**config.mk**
```make
export PLATFORM = asap7
export DESIGN_NAME = morse_seq_flat
export DESIGN_NICKNAME = d
export VERILOG_FILES = /design/src/rtl/morse_seq_if.sv /design/src/rtl/morse_seq.sv /design/src/flat_wrapper.sv
export SDC_FILE = /design/constraint.sdc
export NUM_CORES = 1
export LEC_CHECK = 0
export ABC_AREA = 1
export BUFFER_PORTS_ARGS = -buffer_cell BUFx2_ASAP7_75t_R
export CAP_MARGIN = 20
export CORE_AREA = 1 1 11.3 10.5
export CORNER = TC
export DETAILED_ROUTE_END_ITERATION = 16
export DIE_AREA = 0 0 12.3 11.5
export PLACE_DENSITY = 0.77
export SLEW_MARGIN = 5
export SYNTH_ARGS = -nofsm -noshare
export SYNTH_HDL_FRONTEND = slang
export SYNTH_SLANG_ARGS = --single-unit
```
**constraint.sdc**
```tcl
# times in ps, capacitances in fF
create_clock -name i_clk -period 1110 [get_ports i_clk]
set_input_delay 222 -clock i_clk [delete_from_list [all_inputs] [get_ports i_clk]]
set_output_delay 222 -clock i_clk [all_outputs]
set_load 1 [all_outputs]
```
**src/rtl/morse_seq_if.sv**
```systemverilog
// Control and LED bus of the Morse sequencer.
// The master side drives playback requests and the message.
// The slave side (the sequencer) returns LED levels and status.
interface morse_seq_if #(
    parameter int MSG_LEN = 9
);
    localparam int IDX_W = $clog2(MSG_LEN);

    logic                   i_start;
    logic                   i_stop;
    logic                   i_loop;
    logic [2:0]             i_color;
    logic [2*MSG_LEN-1:0]   i_msg;
    logic                   o_led_r;
    logic                   o_led_g;
    logic                   o_led_b;
    logic                   o_busy;
    logic                   o_done;
    logic [IDX_W-1:0]       o_sym_idx;

    modport master (
        output i_start, i_stop, i_loop, i_color, i_msg,
        input  o_led_r, o_led_g, o_led_b, o_busy, o_done, o_sym_idx
    );

    modport slave (
        input  i_start, i_stop, i_loop, i_color, i_msg,
        output o_led_r, o_led_g, o_led_b, o_busy, o_done, o_sym_idx
    );
endinterface

```
**src/rtl/morse_seq.sv**
```systemverilog
// Morse sequencer: plays a latched string of dit/dah/letter-gap symbols
// on an active-low RGB LED. Each symbol is a MARK phase (LED lit with the
// latched colour mask) followed by a SPACE phase (LED dark). Phase lengths
// are whole units of UNIT_CYCLES clocks. The END code is consumed by
// look-ahead so it never costs a cycle. All outputs come straight from flops.
module morse_seq #(
    parameter int UNIT_CYCLES = 1200000,
    parameter int MSG_LEN     = 9
) (
    input  logic        i_clk,
    input  logic        i_rst,
    morse_seq_if.slave  bus
);
    localparam int CNT_W = $clog2(UNIT_CYCLES);
    localparam int IDX_W = $clog2(MSG_LEN);
    localparam logic [CNT_W-1:0] UNIT_LAST = CNT_W'(UNIT_CYCLES - 1);
    localparam logic [IDX_W-1:0] IDX_LAST  = IDX_W'(MSG_LEN - 1);

    localparam logic [1:0] SYM_DIT = 2'b00;
    localparam logic [1:0] SYM_DAH = 2'b01;
    localparam logic [1:0] SYM_GAP = 2'b10;
    localparam logic [1:0] SYM_END = 2'b11;

    // Word gap is 7 units after the last mark; the last symbol's SPACE gives 1.
    localparam logic [2:0] WGAP_UNITS = 3'd6;

    typedef enum logic [1:0] {
        S_IDLE,
        S_MARK,
        S_SPACE,
        S_WGAP
    } state_t;

    state_t               state_q, state_n;
    logic [CNT_W-1:0]     unit_q, unit_n;     // cycles left in the current unit
    logic [2:0]           units_q, units_n;   // units left in the current phase, incl. current
    logic [IDX_W-1:0]     idx_q, idx_n;
    logic [2:0]           led_q, led_n;       // {b,g,r}, active low
    logic                 busy_q, busy_n;
    logic                 done_q, done_n;

    logic [2*MSG_LEN-1:0] msg_q;
    logic [2:0]           color_q;
    logic                 loop_q;
    logic                 latch;
    logic [2:0]           color_n;
    logic [IDX_W-1:0]     nxt_idx;
    logic [1:0]           nxt_code;

    // Symbol code at index i; out-of-range indices read as END.
    function automatic logic [1:0] sym_at(input logic [2*MSG_LEN-1:0] m,
                                          input logic [IDX_W-1:0] i);
        logic [1:0] s;
        s = SYM_END;
        for (int k = 0; k < MSG_LEN; k++) begin
            if (i == IDX_W'(k)) s = m[2*k +: 2];
        end
        return s;
    endfunction

    // A letter gap has no mark, so it opens directly in SPACE.
    function automatic state_t first_phase(input logic [1:0] code);
        return (code == SYM_GAP) ? S_SPACE : S_MARK;
    endfunction

    function automatic logic [2:0] first_units(input logic [1:0] code);
        logic [2:0] u;
        case (code)
            SYM_DAH: u = 3'd3;
            SYM_GAP: u = 3'd2;
            SYM_DIT: u = 3'd1;
            default: u = 3'd1;
        endcase
        return u;
    endfunction

    // Next-state, counter and output decode.
    always_comb begin
        state_n  = state_q;
        unit_n   = unit_q;
        units_n  = units_q;
        idx_n    = idx_q;
        done_n   = 1'b0;
        latch    = 1'b0;
        nxt_idx  = idx_q + 1'b1;
        nxt_code = sym_at(msg_q, nxt_idx);

        case (state_q)
            S_IDLE: begin
                if (bus.i_start && !bus.i_stop) begin
                    latch = 1'b1;
                    if (bus.i_msg[1:0] == SYM_END) begin
                        done_n = 1'b1;
                    end else begin
                        state_n = first_phase(bus.i_msg[1:0]);
                        units_n = first_units(bus.i_msg[1:0]);
                        unit_n  = UNIT_LAST;
                        idx_n   = '0;
                    end
                end
            end
            default: begin
                if (bus.i_stop) begin
                    state_n = S_IDLE;
                    unit_n  = '0;
                    units_n = '0;
                    idx_n   = '0;
                end else if (unit_q != '0) begin
                    unit_n = unit_q - 1'b1;
                end else if (units_q != 3'd1) begin
                    units_n = units_q - 1'b1;
                    unit_n  = UNIT_LAST;
                end else begin
                    unit_n = UNIT_LAST;
                    case (state_q)
                        S_MARK: begin
                            state_n = S_SPACE;
                            units_n = 3'd1;
                        end
                        S_SPACE: begin
                            if (idx_q == IDX_LAST || nxt_code == SYM_END) begin
                                idx_n = '0;
                                if (loop_q) begin
                                    state_n = S_WGAP;
                                    units_n = WGAP_UNITS;
                                end else begin
                                    state_n = S_IDLE;
                                    unit_n  = '0;
                                    units_n = '0;
                                    done_n  = 1'b1;
                                end
                            end else begin
                                state_n = first_phase(nxt_code);
                                units_n = first_units(nxt_code);
                                idx_n   = nxt_idx;
                            end
                        end
                        S_WGAP: begin
                            state_n = first_phase(sym_at(msg_q, '0));
                            units_n = first_units(sym_at(msg_q, '0));
                            idx_n   = '0;
                        end
                        default: ;
                    endcase
                end
            end
        endcase

        color_n = latch ? bus.i_color : color_q;
        led_n   = (state_n == S_MARK) ? ~color_n : 3'b111;
        busy_n  = (state_n != S_IDLE);
    end

    // Control state, counters and registered outputs.
    always_ff @(posedge i_clk or posedge i_rst) begin
        if (i_rst) begin
            state_q <= S_IDLE;
            unit_q  <= '0;
            units_q <= '0;
            idx_q   <= '0;
            led_q   <= 3'b111;
            busy_q  <= 1'b0;
            done_q  <= 1'b0;
        end else begin
            state_q <= state_n;
            unit_q  <= unit_n;
            units_q <= units_n;
            idx_q   <= idx_n;
            led_q   <= led_n;
            busy_q  <= busy_n;
            done_q  <= done_n;
        end
    end

    // Message, colour and loop mode are captured once, at start.
    always_ff @(posedge i_clk) begin
        if (latch) begin
            msg_q   <= bus.i_msg;
            color_q <= bus.i_color;
            loop_q  <= bus.i_loop;
        end
    end

    assign bus.o_led_r   = led_q[0];
    assign bus.o_led_g   = led_q[1];
    assign bus.o_led_b   = led_q[2];
    assign bus.o_busy    = busy_q;
    assign bus.o_done    = done_q;
    assign bus.o_sym_idx = idx_q;
endmodule

```
**src/flat_wrapper.sv**
```systemverilog
// flat-port wrapper written by rule: the top's interface ports become plain ports
module morse_seq_flat 
#(
    parameter int UNIT_CYCLES = 1200000,
    parameter int MSG_LEN     = 9
)
  (i_clk, i_rst, bus_i_start, bus_i_stop, bus_i_loop, bus_i_color, bus_i_msg, bus_o_led_r, bus_o_led_g, bus_o_led_b, bus_o_busy, bus_o_done, bus_o_sym_idx);
  morse_seq_if #(.MSG_LEN(MSG_LEN)) bus_i ();
  input  logic i_clk;
  input  logic i_rst;
  input wire logic [$bits(bus_i.i_start)-1:0] bus_i_start;
  input wire logic [$bits(bus_i.i_stop)-1:0] bus_i_stop;
  input wire logic [$bits(bus_i.i_loop)-1:0] bus_i_loop;
  input wire logic [$bits(bus_i.i_color)-1:0] bus_i_color;
  input wire logic [$bits(bus_i.i_msg)-1:0] bus_i_msg;
  output wire logic [$bits(bus_i.o_led_r)-1:0] bus_o_led_r;
  output wire logic [$bits(bus_i.o_led_g)-1:0] bus_o_led_g;
  output wire logic [$bits(bus_i.o_led_b)-1:0] bus_o_led_b;
  output wire logic [$bits(bus_i.o_busy)-1:0] bus_o_busy;
  output wire logic [$bits(bus_i.o_done)-1:0] bus_o_done;
  output wire logic [$bits(bus_i.o_sym_idx)-1:0] bus_o_sym_idx;
  assign bus_i.i_start = bus_i_start;
  assign bus_i.i_stop = bus_i_stop;
  assign bus_i.i_loop = bus_i_loop;
  assign bus_i.i_color = bus_i_color;
  assign bus_i.i_msg = bus_i_msg;
  assign bus_o_led_r = bus_i.o_led_r;
  assign bus_o_led_g = bus_i.o_led_g;
  assign bus_o_led_b = bus_i.o_led_b;
  assign bus_o_busy = bus_i.o_busy;
  assign bus_o_done = bus_i.o_done;
  assign bus_o_sym_idx = bus_i.o_sym_idx;
  morse_seq #(.UNIT_CYCLES(UNIT_CYCLES), .MSG_LEN(MSG_LEN)) u_core (.i_clk(i_clk), .i_rst(i_rst), .bus(bus_i));
endmodule
```
==> flow_summary.json <==
{
  "num_antenna_cells": 0,
  "grt_pass1_vias": 3114,
  "fin_crit_ps": 477,
  "die-area_um2": 141,
  "dp.cells": 501,
  "intPower_w": 0.000116,
  "yosys_warnings": 1,
  "path_cells": "BUFx2 > INVx1 > NOR2x1 > AND2x2 > INVx2 > OR3x1 > OAI21x1 > AOI21x1 > NAND3x1",
  "maxCapViolations": 0,
  "worstMarginPinSlew_ps": 155,
  "syn_area_um2": 51.2,
  "rows": 34,
  "final_core_util_pct": 61.5,
  "initial_core_util_pct": 54.3,
  "via_per_inst": 6.43,
  "worstPathArrival_ps": 515,
  "top_layer": "M5",
  "finClkSkew_ps": 7.07,
  "cts_setup_buffers": 0,
  "stdcell_count": 517,
  "rsz0062_at_grt": "false",
  "power_density_nw_per_um2": 3040,
  "htreeDepth": 3,
  "ctsResizeCount": 0,
  "cp_max_fo": 32,
  "switching_share_pct": 34.0,
  "num-fill-cells": 511,
  "cp.required_ps": 1148,
  "grt_overflow": 0,
  "status": "complete, no violations",
  "tns_ps": 0,
  "holdWs_ps": 64.8,
  "grt_max_degree": 36,
  "port_buffers": 34,
  "clk_path_buf_depth": 2,
  "wl_um": 852,
  "cts.reportedPaths.clkPinSlew_ps": 33,
  "die_h_um": 11.5,
  "core_area_um2": 94.2,
  "first_pass_iters": 3,
  "routed-wl-m3_um": 377,
  "num-nets-final": 470,
  "slowest_stage": "AND2x2",
  "globalplace.congestion": 0.550,
  "vias": 3326,
  "wl_per_cell_um": 1.65,
  "grt_usage_pct": 7.79,
  "place_area_um2": 55.9,
  "grt_pass1_wl_um": 1440,
  "ys.flop_type": "DFFASRHQNx1",
  "pwr-share-clk_pct": 31.8,
  "ys_ff_latch": 57,
  "yosysUniqueCellTypes": 36,
  "p_comb_share_pct": 27.1,
  "cts.sinks": 57,
  "p_leak_nw": 43.5,
  "areaGrowthSynthToFinish_pct": 13.1,
  "worstSetupPathType": "primary input to flop",
  "p_sw_w": 0.0000599,
  "avgSynthCellArea_um2": 0.135,
  "cp-end-kind": "flop",
  "syn_inst": 378,
  "seqPwrFrac_pct": 41.1,
  "multi_input_area_um2": 27.4,
  "seq_area_frac_synth_pct": 38.5,
  "hold_viol_final": 0,
  "drc": 0,
  "min_path_type": "flop to flop",
  "min_period_over_period_pct": 43.0,
  "slew-limit-headroom_pct": 51.6,
  "fp.dieW_um": 12.3,
  "antenna_left": 0,
  "fin_area_um2": 57.9,
  "wl_m4_um": 76,
  "dp_hpwl_um": 655,
  "fmax_mhz": 2090,
  "slew_violations": 0,
  "ios": 35,
  "setup_viol": 0,
  "cp_slowest_stage_delay_ps": 85,
  "clock_latency_ps": 63,
  "ir_drop_mv": 0.941,
  "final_layout_size_suffix_gt1_share_pct": 29.2,
  "clockRootBuffer": "BUFx2",
  "wl_m2_um": 367,
  "cts_tree": "built",
  "crit_path_start_kind": "primary input",
  "hold_buffers": 0,
  "async_reset_ff_share_pct": 61.4,
  "drt-initial-drc-count": 97,
  "cts_buffers": 9,
  "seqCellArea_um2": 19.7
}
## final timing paths
check	slack [ps]	startpoint	cells after the start	end
max	633	bus_i_start	9	u_core.led_q[2]
min	65	u_core.units_q[2]	1	u_core.units_q[2]
max reg2reg	676	u_core.bus.o_sym_idx[1]	11	u_core.unit_q[1]
min reg2reg	65	u_core.units_q[2]	1	u_core.units_q[2]
max in group asynchronous	859	i_rst	3	u_core.led_q[2]
min in group asynchronous	188	i_rst	3	u_core.unit_q[1]
## power groups by stage
stage | clock network [W] | logic (W) | registers [W]
final | 0.0000559 | 0.0000477 | 0.0000724
after global routing | 0.0000585 | 0.0000503 | 0.0000730
after CTS | 0.0000566 | 0.0000478 | 0.0000724
after detailed placement | 0 | 0.0000476 | 0.0000743
after global placement | 0 | 0.0000471 | 0.0000742
after floorplan | 0 | 0.0000458 | 0.0000716
## placed cells by master, fill, tap and decap left out, types with 2 or more instances in the layout
cell,instances
TIEHIx1,35
OR3x1,8
INVx3,3
AOI21x1,26
BUFx24,2
XOR2x2,7
NOR2x2,2
DFFASRHQNx1,35
BUFx2,43
AOI221x1,2
AND2x4,2
NOR3x2,4
DFFHQNx1,22
NAND2x2,6
INVx2,6
AND4x1,7
AND3x1,15
AO21x1,40
NAND3x2,3
NAND2x1,19
XNOR2x2,4
OAI22x1,6
NAND3x1,8
OAI21x1,14
INVx4,3
OA21x2,8
AND2x2,33
INVx1,48
NOR2x1,29
## state kept, by name, summed over array words and instances, names as in the netlist
| register | cells |
|---|---|
| u_core.state_q | 2 |
| u_core.units_q | 3 |
| u_core.unit_q | 21 |
| u_core.color_q | 3 |
| u_core.loop_q | 1 |
| u_core.bus.o_done | 1 |
| u_core.led_q | 3 |
| u_core.bus.o_busy | 1 |
| u_core.msg_q | 18 |
| u_core.bus.o_sym_idx | 4 |
## worst max-delay path, delay by kind of cell
family	cells	cell delay, ps
compound gates	2	38
buf+inv	3	68
simple gates	4	184
## metrics by stage
| step | total power (W) | worst slack, ps |
|---|---|---|
| 2_1_floorplan | 0.000117 | 647 |
| 3_3_place_gp | 0.000121 | 572 |
| 3_5_place_dp | 0.000122 | 567 |
| 4_1_cts | 0.000177 | 634 |
| 5_1_grt | 0.000182 | 620 |
| 6_report | 0.000176 | 633 |
## final cells by class
type / instances / area share, %
Clock inverter: 3 / 0.327
Multi-Input combinational cell: 249 / 47.2
Tie cell: 35 / 2.64
Tap cell: 68 / 3.42
Sequential cell: 57 / 34.0
Timing Repair Buffer: 35 / 4.43
Inverter: 57 / 4.73
Clock buffer: 13 / 3.20
## cell usage after synthesis, types with 3 or more instances
library cell / instances / area, um^2
XOR2x2: 7 / 1.12
OAI22x1: 6 / 0.875
INVx2: 6 / 0.350
OAI21x1: 14 / 1.63
XNOR2x2: 4 / 0.642
INVx1: 47 / 2.06
OA21x2: 8 / 0.816
BUFx2: 7 / 0.510
NAND2x2: 6 / 0.875
NAND2x1: 19 / 1.66
BUFx3: 3 / 0.262
AO21x1: 40 / 3.50
INVx4: 3 / 0.262
NAND3x1: 8 / 1.28
AOI21x1: 26 / 3.03
DFFHQNx1: 22 / 6.42
NOR3x2: 4 / 1.17
OR3x1: 8 / 0.700
BUFx6f: 4 / 0.583
NAND3x2: 3 / 0.875
DFFASRHQNx1: 35 / 13.3
NOR2x1: 29 / 2.54
AND3x1: 15 / 1.31
AND2x2: 33 / 2.89
AND4x1: 7 / 0.714
## cell families after synthesis
logic type                count (synthesis)  share of synthesized area, %
xor gates and xnor gates                 11                          3.45
AOI/OAI and AO/OA                        98                          20.6
DFF                                      57                          38.5
buffers and inverters                    71                          8.01
and+or+nand+nor                         140                          29.4
other                                     1                        0.0855
## per-layer routing
metal | track usage, % | vias to the layer above
M1 | - | 1323
M2 | 19.8 | 1825
M3 | 13.5 | 153
M4 | 2.52 | 25
M5 | 2.89 | 0
M6 | 0 | 0
M7 | 0 | -
(Power assumes the default switching activity.)
